===== config.mk =====
export PLATFORM = asap7
export DESIGN_NAME = i2c_slave_ctrl_flat
export DESIGN_NICKNAME = d
export VERILOG_FILES = /design/src/rtl/i2c_slave_ctrl_pkg.sv /design/src/rtl/i2c_slave_ctrl_if.sv /design/src/rtl/i2c_slave_ctrl_line_filter.sv /design/src/rtl/i2c_slave_ctrl.sv /design/src/flat_wrapper.sv
export SDC_FILE = /design/constraint.sdc
export NUM_CORES = 1
export LEC_CHECK = 0
export ABC_CLOCK_PERIOD_IN_PS = 206
export BUFFER_PORTS_ARGS = -buffer_cell BUFx4_ASAP7_75t_R
export CORE_MARGIN = 1
export CORE_UTILIZATION = 55
export CORNER = BC
export CTS_BUF_LIST = BUFx4_ASAP7_75t_R
export DETAILED_ROUTE_END_ITERATION = 8
export PLACE_DENSITY = 0.91
export REMOVE_ABC_BUFFERS = 1
export SLEW_MARGIN = 10
export SYNTH_ARGS = -nofsm -noshare
export SYNTH_HDL_FRONTEND = slang
export SYNTH_HIERARCHICAL = 1
export SYNTH_MINIMUM_KEEP_SIZE = 0
export SYNTH_SLANG_ARGS = --single-unit

===== constraint.sdc =====
# times in ps, capacitances in fF
create_clock -name clk -period 206 [get_ports clk]
set_input_delay 41.2 -clock clk [delete_from_list [all_inputs] [get_ports clk]]
set_output_delay 41.2 -clock clk [all_outputs]
set_load 2 [all_outputs]

===== src/rtl/i2c_slave_ctrl_pkg.sv =====
// rtl/i2c_slave_ctrl_pkg.sv - shared types and constants for the I2C slave controller
package i2c_slave_ctrl_pkg;

  typedef enum logic [2:0] {
    IDLE,
    ADDR,
    ADDR_ACK,
    RX,
    RX_ACK,
    TX,
    TX_ACK,
    WAIT_STOP
  } i2c_state_t;

  localparam logic I2C_ACK  = 1'b0;
  localparam logic I2C_NACK = 1'b1;

endpackage


===== src/rtl/i2c_slave_ctrl_if.sv =====
// rtl/i2c_slave_ctrl_if.sv - pin and byte-handshake bundle of the I2C slave controller
interface i2c_slave_ctrl_if;
  logic       scl_i;
  logic       sda_i;
  logic       sda_oe;
  logic       start_o;
  logic       stop_o;
  logic       addr_hit;
  logic       rw;
  logic [7:0] rx_data;
  logic       rx_valid;
  logic [7:0] tx_data;
  logic       tx_req;
  logic       busy;

  modport slave (
    input  scl_i, sda_i, tx_data,
    output sda_oe, start_o, stop_o, addr_hit, rw, rx_data, rx_valid, tx_req, busy
  );

  modport master (
    output scl_i, sda_i, tx_data,
    input  sda_oe, start_o, stop_o, addr_hit, rw, rx_data, rx_valid, tx_req, busy
  );
endinterface


===== src/rtl/i2c_slave_ctrl_line_filter.sv =====
// rtl/i2c_slave_ctrl_line_filter.sv - 2-FF synchroniser, glitch filter and edge pulses for one pin
module i2c_line_filter #(
  parameter int FILTER_LEN = 3
) (
  input  logic clk,
  input  logic rst,
  input  logic line_i,
  output logic line_f,
  output logic rise,
  output logic fall
);

  localparam logic [2:0] CNT_MAX = 3'(FILTER_LEN - 1);

  logic [1:0] sync_q;
  logic [2:0] cnt_q;

  // Preset to 1 so an idle bus out of reset never produces a spurious edge.
  always_ff @(posedge clk) begin
    if (rst) begin
      sync_q <= 2'b11;
      line_f <= 1'b1;
      cnt_q  <= '0;
      rise   <= 1'b0;
      fall   <= 1'b0;
    end else begin
      sync_q <= {sync_q[0], line_i};
      rise   <= 1'b0;
      fall   <= 1'b0;
      if (sync_q[1] == line_f) begin
        cnt_q <= '0;
      end else if (cnt_q == CNT_MAX) begin
        cnt_q  <= '0;
        line_f <= sync_q[1];
        rise   <= sync_q[1];
        fall   <= ~sync_q[1];
      end else begin
        cnt_q <= cnt_q + 3'd1;
      end
    end
  end

endmodule


===== src/rtl/i2c_slave_ctrl.sv =====
// rtl/i2c_slave_ctrl.sv - I2C slave bit/byte protocol sequencer with address match and ACK control
module i2c_slave_ctrl
  import i2c_slave_ctrl_pkg::*;
#(
  parameter logic [6:0] SLAVE_ADDR = 7'h50,
  parameter int         FILTER_LEN = 3
) (
  input logic             clk,
  input logic             rst,
  i2c_slave_ctrl_if.slave bus
);

  logic scl_f, scl_rise, scl_fall;
  logic sda_f, sda_rise, sda_fall;

  i2c_line_filter #(.FILTER_LEN(FILTER_LEN)) u_scl_filter (
    .clk    (clk),
    .rst    (rst),
    .line_i (bus.scl_i),
    .line_f (scl_f),
    .rise   (scl_rise),
    .fall   (scl_fall)
  );

  i2c_line_filter #(.FILTER_LEN(FILTER_LEN)) u_sda_filter (
    .clk    (clk),
    .rst    (rst),
    .line_i (bus.sda_i),
    .line_f (sda_f),
    .rise   (sda_rise),
    .fall   (sda_fall)
  );

  // Simultaneous SCL and SDA edges are treated as data, never as bus conditions.
  logic start_det, stop_det;
  assign start_det = sda_fall & scl_f & ~scl_rise & ~scl_fall;
  assign stop_det  = sda_rise & scl_f & ~scl_rise & ~scl_fall;

  i2c_state_t state_q, state_d;
  logic [2:0] bit_cnt_q, bit_cnt_d;
  logic [6:0] shift_q, shift_d;
  logic [7:0] rx_data_q, rx_data_d;
  logic       sda_oe_q, sda_oe_d;
  logic       busy_q, busy_d;
  logic       rw_q, rw_d;
  logic       acked_q, acked_d;
  logic       start_q, start_d;
  logic       stop_q, stop_d;
  logic       hit_q, hit_d;
  logic       rxv_q, rxv_d;
  logic       txr_q, txr_d;
  logic [7:0] byte_in;

  assign byte_in = {shift_q, sda_f};

  always_ff @(posedge clk) begin
    if (rst) begin
      state_q   <= IDLE;
      bit_cnt_q <= '0;
      shift_q   <= '0;
      rx_data_q <= '0;
      sda_oe_q  <= 1'b0;
      busy_q    <= 1'b0;
      rw_q      <= 1'b0;
      acked_q   <= 1'b0;
      start_q   <= 1'b0;
      stop_q    <= 1'b0;
      hit_q     <= 1'b0;
      rxv_q     <= 1'b0;
      txr_q     <= 1'b0;
    end else begin
      state_q   <= state_d;
      bit_cnt_q <= bit_cnt_d;
      shift_q   <= shift_d;
      rx_data_q <= rx_data_d;
      sda_oe_q  <= sda_oe_d;
      busy_q    <= busy_d;
      rw_q      <= rw_d;
      acked_q   <= acked_d;
      start_q   <= start_d;
      stop_q    <= stop_d;
      hit_q     <= hit_d;
      rxv_q     <= rxv_d;
      txr_q     <= txr_d;
    end
  end

  always_comb begin
    state_d   = state_q;
    bit_cnt_d = bit_cnt_q;
    shift_d   = shift_q;
    rx_data_d = rx_data_q;
    sda_oe_d  = sda_oe_q;
    busy_d    = busy_q;
    rw_d      = rw_q;
    acked_d   = acked_q;
    start_d   = 1'b0;
    stop_d    = 1'b0;
    hit_d     = 1'b0;
    rxv_d     = 1'b0;
    txr_d     = 1'b0;

    if (stop_det) begin
      stop_d    = 1'b1;
      state_d   = IDLE;
      sda_oe_d  = 1'b0;
      busy_d    = 1'b0;
      bit_cnt_d = '0;
    end else if (start_det) begin
      start_d   = 1'b1;
      state_d   = ADDR;
      sda_oe_d  = 1'b0;
      bit_cnt_d = '0;
    end else begin
      case (state_q)
        IDLE: ;
        ADDR: begin
          if (scl_rise) begin
            shift_d   = byte_in[6:0];
            bit_cnt_d = bit_cnt_q + 3'd1;
            if (bit_cnt_q == 3'd7) begin
              if (byte_in[7:1] == SLAVE_ADDR) begin
                hit_d   = 1'b1;
                rw_d    = byte_in[0];
                busy_d  = 1'b1;
                state_d = ADDR_ACK;
              end else begin
                state_d = WAIT_STOP;
              end
            end
          end
        end
        // sda_oe doubles as the "ACK bit in progress" marker for the ACK states.
        ADDR_ACK: begin
          if (scl_rise && sda_oe_q && rw_q) begin
            txr_d = 1'b1;
          end else if (scl_fall) begin
            if (!sda_oe_q) begin
              sda_oe_d = 1'b1;
            end else if (rw_q) begin
              shift_d  = bus.tx_data[6:0];
              sda_oe_d = ~bus.tx_data[7];
              state_d  = TX;
            end else begin
              sda_oe_d = 1'b0;
              state_d  = RX;
            end
          end
        end
        RX: begin
          if (scl_rise) begin
            shift_d   = byte_in[6:0];
            bit_cnt_d = bit_cnt_q + 3'd1;
            if (bit_cnt_q == 3'd7) begin
              rx_data_d = byte_in;
              rxv_d     = 1'b1;
              state_d   = RX_ACK;
            end
          end
        end
        RX_ACK: begin
          if (scl_fall) begin
            if (!sda_oe_q) begin
              sda_oe_d = 1'b1;
            end else begin
              sda_oe_d = 1'b0;
              state_d  = RX;
            end
          end
        end
        TX: begin
          if (scl_fall) begin
            bit_cnt_d = bit_cnt_q + 3'd1;
            if (bit_cnt_q == 3'd7) begin
              sda_oe_d = 1'b0;
              acked_d  = 1'b0;
              state_d  = TX_ACK;
            end else begin
              shift_d  = {shift_q[5:0], 1'b0};
              sda_oe_d = ~shift_q[6];
            end
          end
        end
        TX_ACK: begin
          if (scl_rise) begin
            if (sda_f == I2C_ACK) begin
              txr_d   = 1'b1;
              acked_d = 1'b1;
            end else begin
              busy_d  = 1'b0;
              state_d = WAIT_STOP;
            end
          end else if (scl_fall && acked_q) begin
            shift_d  = bus.tx_data[6:0];
            sda_oe_d = ~bus.tx_data[7];
            acked_d  = 1'b0;
            state_d  = TX;
          end
        end
        WAIT_STOP: sda_oe_d = 1'b0;
        default:   state_d  = IDLE;
      endcase
    end
  end

  assign bus.sda_oe   = sda_oe_q;
  assign bus.start_o  = start_q;
  assign bus.stop_o   = stop_q;
  assign bus.addr_hit = hit_q;
  assign bus.rw       = rw_q;
  assign bus.rx_data  = rx_data_q;
  assign bus.rx_valid = rxv_q;
  assign bus.tx_req   = txr_q;
  assign bus.busy     = busy_q;

endmodule


===== src/flat_wrapper.sv =====
// flat-port wrapper written by rule: the top's interface ports become plain ports
module i2c_slave_ctrl_flat import i2c_slave_ctrl_pkg::*;
#(
  parameter logic [6:0] SLAVE_ADDR = 7'h50,
  parameter int         FILTER_LEN = 3
)
  (clk, rst, bus_scl_i, bus_sda_i, bus_tx_data, bus_sda_oe, bus_start_o, bus_stop_o, bus_addr_hit, bus_rw, bus_rx_data, bus_rx_valid, bus_tx_req, bus_busy);
  i2c_slave_ctrl_if bus_i ();
  input logic clk;
  input logic rst;
  input wire logic [$bits(bus_i.scl_i)-1:0] bus_scl_i;
  input wire logic [$bits(bus_i.sda_i)-1:0] bus_sda_i;
  input wire logic [$bits(bus_i.tx_data)-1:0] bus_tx_data;
  output wire logic [$bits(bus_i.sda_oe)-1:0] bus_sda_oe;
  output wire logic [$bits(bus_i.start_o)-1:0] bus_start_o;
  output wire logic [$bits(bus_i.stop_o)-1:0] bus_stop_o;
  output wire logic [$bits(bus_i.addr_hit)-1:0] bus_addr_hit;
  output wire logic [$bits(bus_i.rw)-1:0] bus_rw;
  output wire logic [$bits(bus_i.rx_data)-1:0] bus_rx_data;
  output wire logic [$bits(bus_i.rx_valid)-1:0] bus_rx_valid;
  output wire logic [$bits(bus_i.tx_req)-1:0] bus_tx_req;
  output wire logic [$bits(bus_i.busy)-1:0] bus_busy;
  assign bus_i.scl_i = bus_scl_i;
  assign bus_i.sda_i = bus_sda_i;
  assign bus_i.tx_data = bus_tx_data;
  assign bus_sda_oe = bus_i.sda_oe;
  assign bus_start_o = bus_i.start_o;
  assign bus_stop_o = bus_i.stop_o;
  assign bus_addr_hit = bus_i.addr_hit;
  assign bus_rw = bus_i.rw;
  assign bus_rx_data = bus_i.rx_data;
  assign bus_rx_valid = bus_i.rx_valid;
  assign bus_tx_req = bus_i.tx_req;
  assign bus_busy = bus_i.busy;
  i2c_slave_ctrl #(.SLAVE_ADDR(SLAVE_ADDR), .FILTER_LEN(FILTER_LEN)) u_core (.clk(clk), .rst(rst), .bus(bus_i));
endmodule

# Yosys cells after proc, flatten, opt, wreduce, memory -nomap -nowiden
# Cells that the tools add are included.
[word_totals]
register_bits = 46
input_bits = 12
output_inout_bits = 16
wordCells = 188
[op_classes]
addsub = 3
eq_ne = 48
mux = 62
bitwise_logic = 21
n_reduce_logical = 30
[ops]
columns = ["op", "n"]
rows = [
  ["$mux 7", 9],
  ["$mux 3", 18],
  ["$mux 1", 28],
  ["$pmux 7 s4", 1],
  ["$reduce_and 14->1", 2],
  ["$ne 3x2->1 const B", 7],
  ["$reduce_and 7->1", 3],
  ["$ne 2x2->1 const B", 10],
  ["$ne 2x1->1 const B", 9],
  ["$pmux 3 s6", 1],
  ["$eq 3x3->1 const B", 5],
  ["$ne 3x1->1 const B", 5],
  ["$not 1->1", 15],
  ["$reduce_or 3->1", 5],
  ["$eq 3x2->1 const B", 4],
  ["$reduce_and 12->1", 1],
  ["$add 3x1->3 const B", 3],
  ["$eq 7x7->1 const B", 1],
  ["$reduce_bool 7->1", 1],
  ["$and 1x1->1", 6],
  ["$ne 3x3->1 const B", 2],
  ["$pmux 1 s2", 3],
  ["$pmux 3 s2", 1],
  ["$reduce_and 6->1", 1],
  ["other kinds (16)", 23],
]

# Longest topological paths before layout
[logic_depth]
depth_word = 6
depth_mapped = 8
depth_no_buf = 7

# Cells and area by module
# The synthesis kept the hierarchy.
[by_module_without_submodules]
columns = ["module", "n_inst", "cells_each", "area_each_um2", "seq_area_each_um2"]
rows = [
  ["i2c_slave_ctrl", 1, 223, 26.550, 8.748],
  ["i2c_line_filter", 2, 34, 4.549, 2.333],
]

# Worst setup path after synthesis
# OpenSTA, ideal clock, no wires.
[synth_timing]
kind = "register to register"
startpoint = "reg u_core.rw_q, in the netlist u_core/bus.rw"
endpoint = "reg u_core.shift_q[0]"
setup_time_ps = 15.2
t_arrival_ps = 196.6
required_ps = 190.8
slack_ps = -5.8
stages_incl_launch_ff = 8
cell_sequence = "DFFHQNx1 NOR2x2 AND5x1 AO21x1 OR5x2 BUFx6f NAND2x1 OA211x2"
[synth_between]
elab_chain_len = 3
elab_cells_between_ends = 4
classes_between = "2 x eq/ne; 2 x reduce/logical"
[synth_lines]
columns = ["item", "line", "source"]
rows = [
  ["start, declared", "i2c_slave_ctrl.sv:45", "logic rw_q, rw_d;"],
  ["start signal, assigned", "i2c_slave_ctrl.sv:78", "rw_q <= rw_d;"],
  ["$logic_and 1x1->1", "i2c_slave_ctrl.sv:135", "if (scl_rise && sda_oe_q && rw_q) begin"],
  ["$ne 2x2->1 (no line)", "-", ""],
  ["$reduce_and 12->1 (no line) (*)", "-", ""],
  ["end signal, assigned", "i2c_slave_ctrl.sv:74", "shift_q <= shift_d;"],
  ["end, declared", "i2c_slave_ctrl.sv:41", "logic [6:0] shift_q, shift_d;"],
]
# Every way passes the cells marked *; elsewhere a longest branch is shown, timed or not.
# A chain may end at the register's enable or synchronous reset.

# Final worst setup path
[layout_timing]
startpoint = "reg u_core.state_q[1]"
endpoint = "reg u_core.state_q[2]"
[layout_between]
elab_chain_len = 3
elab_cells_between_ends = 22
classes_between = "19 x eq/ne; 1 x mux; 2 x reduce/logical"
[layout_lines]
columns = ["item", "line", "source"]
rows = [
  ["start, declared", "i2c_slave_ctrl.sv:39", "i2c_state_t state_q, state_d;"],
  ["start signal, assigned", "i2c_slave_ctrl.sv:72", "state_q <= state_d;"],
  ["$eq 3x1->1 (tied with other cells)", "i2c_slave_ctrl.sv:115", "case (state_q)"],
  ["$reduce_bool 6->1 (no line) (tied with other cells)", "-", ""],
  ["$reduce_and 14->1 (no line)", "-", ""],
]
# Parallel ways exist; a longest one is shown, timed or not.

==> flow_summary.toml <==
[outcome]
outcome = "finished, final reports clean"

[sta]
hold_viol_final = 0
final.setup_skew_ps = 3.573
fin_crit_ps = 203.4
finalMaxSlewViolations = 0
setup_tns_ps = 0
relSlewSlack_pct = 81.13
max_slew.worst_pin.slew_ps = 60.38
rsz0062_at_grt = "yes"
timing.final.crit_share_pct = 98.73
setup-violations-final = 0
fmax_mhz = 4917

[worst_setup_path]
critPathMaxFanout = 4
startpoint_type = "flip-flop"
reg2regPathDepth = 7
critical_path.max_stage_delay_ps = 53
crit_arrival_ps = 238
end_kind = "flip-flop"
cpMaxStageDelayCell = "DFFHQNx1"
crit_path_cell_trace = "INVx3 > BUFx3 > AO21x1 > OA211x2 > OR4x1 > NAND2x1 > OA211x2"
cp_common_cell = "OA211x2"
cp_data_required_time_ps = 241
r2r_setup_slack_ps = 3
criticalPathCategory = "reg2reg"
reg2reg_from = "u_core/state_q[1]"
reg2reg_to = "u_core/state_q[2]"

[routing]
m3WireLength_um = 372
vias = 2678
drt-m2-wl_um = 230
initialDrtViolationCount = 57
drt_wl_total_um = 677
drcViolationCount = 0
avgViaCountPerCell = 6.629
firstDrtPassIters = 4
wl_m4_um = 56
postRouteAntennaNets = 0
wl_per_cell_um = 1.676

[flow_run]
drv_cap = 0

[pwr]
vdd_ir_drop_max_mv = 4.635
leakage_nw = 31.46
power_density_nw_per_um2 = 12680
p_total_mw = 0.5456

[hold_path]
hold_end = "u_core/u_sda_filter/sync_q[0]"
holdPathStages = 2
min_from = "bus_sda_i"
hold_path.class = "in2reg"

[die]
dieArea_um2 = 101.0
die_x_um = 10.05
initial_core_util_pct = 56.97
fp.coreArea_um2 = 62.58
ioPinCount = 28
fp.dieH_um = 10.05
row_count = 29

[global_routing]
grt_max_degree = 18
track_usage_pct = 8.420
grt_pass1_vias = 2624
grt_overflow = 0
grt_pass1_wl_um = 1108

[cts]
h-tree-depth = 2
cts-root-buf = "BUFx4"
cts_tree = "built"
clk_latency_ps = 44
numCtsBuffers = 5
hold_buffers = 0
cts.sinks = 46
clk_path_buf_depth = 2
clk_pin_slew_ps = 21

[yosys]
synthCells = 291
async_flop_share_pct = 0
ys_seq_elements = 46
synth_area_um2 = 35.65
synth_top_area_share_pct = 37.63
yosysWarningCount = 35
synth_area_leaders = "DFFHQNx1 38%, NAND2x1 7.9%, OA211x2 7.5%, INVx1 5.3%, AND3x1 4.7%"
synth_ff_type = "DFFHQNx1"
synthTopCellsByCount = "46 x DFFHQNx1, 43 x INVx1, 32 x NAND2x1"
yosysSeqAreaShare_pct = 37.63
yosysMostFrequentCell = "DFFHQNx1"
synth_top_area_cell = "DFFHQNx1"
synthDistinctLibCells = 35
synth_area_per_cell_um2 = 0.1225

[finish]
fin_nets = 357
regArea_um2 = 13.41
drive_gt1_share_pct = 39.02
antennaDiodeCount = 0
syn2layout_area_growth_pct = 20.70
multi_input_comb_area_um2 = 18.81
fillers = 296
fin_cells = 404
final_area_um2 = 43.03

[place]
io_buffers = 27
place_congestion = 0.5517
placed_area_um2 = 41.63
post-place-cells = 393
place_hpwl_um = 510.2
==> state kept, by name (all words and copies together), names as in the netlist, 2 cells and up <==
name / count
u_core/shift_q: 7
u_core/state_q: 3
u_core/u_scl_filter/cnt_q: 3
u_core/bus.rx_data: 8
u_core/u_sda_filter/sync_q: 2
u_core/bit_cnt_q: 3
u_core/u_scl_filter/sync_q: 2
u_core/u_sda_filter/cnt_q: 3
==> worst max path at each step <==
stage,to,startpoint,slack (ps)
global placement,u_core/shift_q[6],u_core/state_q[1],1
global route,u_core/state_q[1],u_core/state_q[2],-0.6
finish,u_core/state_q[2],u_core/state_q[1],3
detailed placement,u_core/shift_q[4],u_core/state_q[1],-2
CTS,u_core/shift_q[2],u_core/state_q[1],0.6
floorplan,u_core/shift_q[5],u_core/state_q[2],-56
==> routing by layer <==
layer	global-route usage, %	share of wire (%)	vias up
M6	0	0	0
M1	-	-	1095
M7	0	0	-
M5	2.043	2.7	0
M2	17.40	34	1397
M3	18.73	55	163
M4	2.286	8.3	23
==> what timing repair did <==
| item | 4_1_cts | 5_1_grt |
|---|---|---|
| setup buffers | 0 | 3 |
| resized for setup | 0 | 4 |
| setup endpoints to repair | 0 | 8 |
==> layout by cell type, fill, tap and decap left out <==
| master | instances |
|---|---|
| AO22x1 | 3 |
| AND3x1 | 19 |
| AND5x1 | 2 |
| NOR2x1 | 9 |
| AO21x1 | 16 |
| NOR3x1 | 1 |
| BUFx4 | 32 |
| NOR2x2 | 3 |
| INVx1 | 42 |
| XOR2x2 | 1 |
| OR2x2 | 4 |
| AND4x1 | 6 |
| OAI21x1 | 3 |
| BUFx6f | 6 |
| BUFx3 | 25 |
| INVx2 | 7 |
| XOR2x1 | 2 |
| AOI22x1 | 1 |
| AND5x2 | 1 |
| OR4x1 | 5 |
| OR3x1 | 13 |
| OR5x1 | 2 |
| CKINVDCx5p33 | 1 |
| NAND2x1 | 32 |
| OR5x2 | 1 |
| OA211x2 | 23 |
| AOI211x1 | 3 |
| AO32x1 | 4 |
| DFFHQNx1 | 46 |
| AND2x4 | 2 |
| AOI21x1 | 2 |
| AND4x2 | 1 |
| OA21x2 | 11 |
| AND2x2 | 14 |
| INVx3 | 3 |
==> layout make-up <==
class	count	area share, %
Clock inverter	3	1.017
Tap cell	58	3.931
Multi-Input combinational cell	184	43.71
Clock buffer	5	1.186
Sequential cell	46	31.18
Timing Repair Buffer	58	13.52
Inverter	50	5.456
==> per-stage QoR <==
step	utilization [%]	hold WS (ps)	setup slack, ps
floorplan	-	30.31	-55.99
global placement	66.52	30.61	1.148
detailed placement	66.52	31.50	-1.995
CTS	68.03	15.45	0.5544
global route	68.76	13.87	-0.5783
finish	68.76	15.62	2.625
==> where the power goes <==
part | switching [mW] | total (mW) | internal, mW
Sequential | 0.00182 | 0.337 | 0.335
Clock | 0.118 | 0.185 | 0.0666
Combinational | 0.0105 | 0.0237 | 0.0132
==> cell families (layout without fill, tap and decap cells) <==
logic type / after synthesis / after routing / share of synthesized area (%)
AOI/OAI and AO/OA: 66 / 66 / 20.53
xor gates and xnor gates: 3 / 3 / 1.431
buffers and inverters: 61 / 116 / 9.775
DFF: 46 / 46 / 37.63
and+or+nand+nor: 115 / 115 / 30.63
==> critical path: cells and delay by family, from the launching register on <==
family	cells	cell delay, ps
buffers and inverters	2	28
AOI/OAI and AO/OA	3	65
and+or+nand+nor	2	48
DFF	1	52
(Power assumes the default switching activity.)
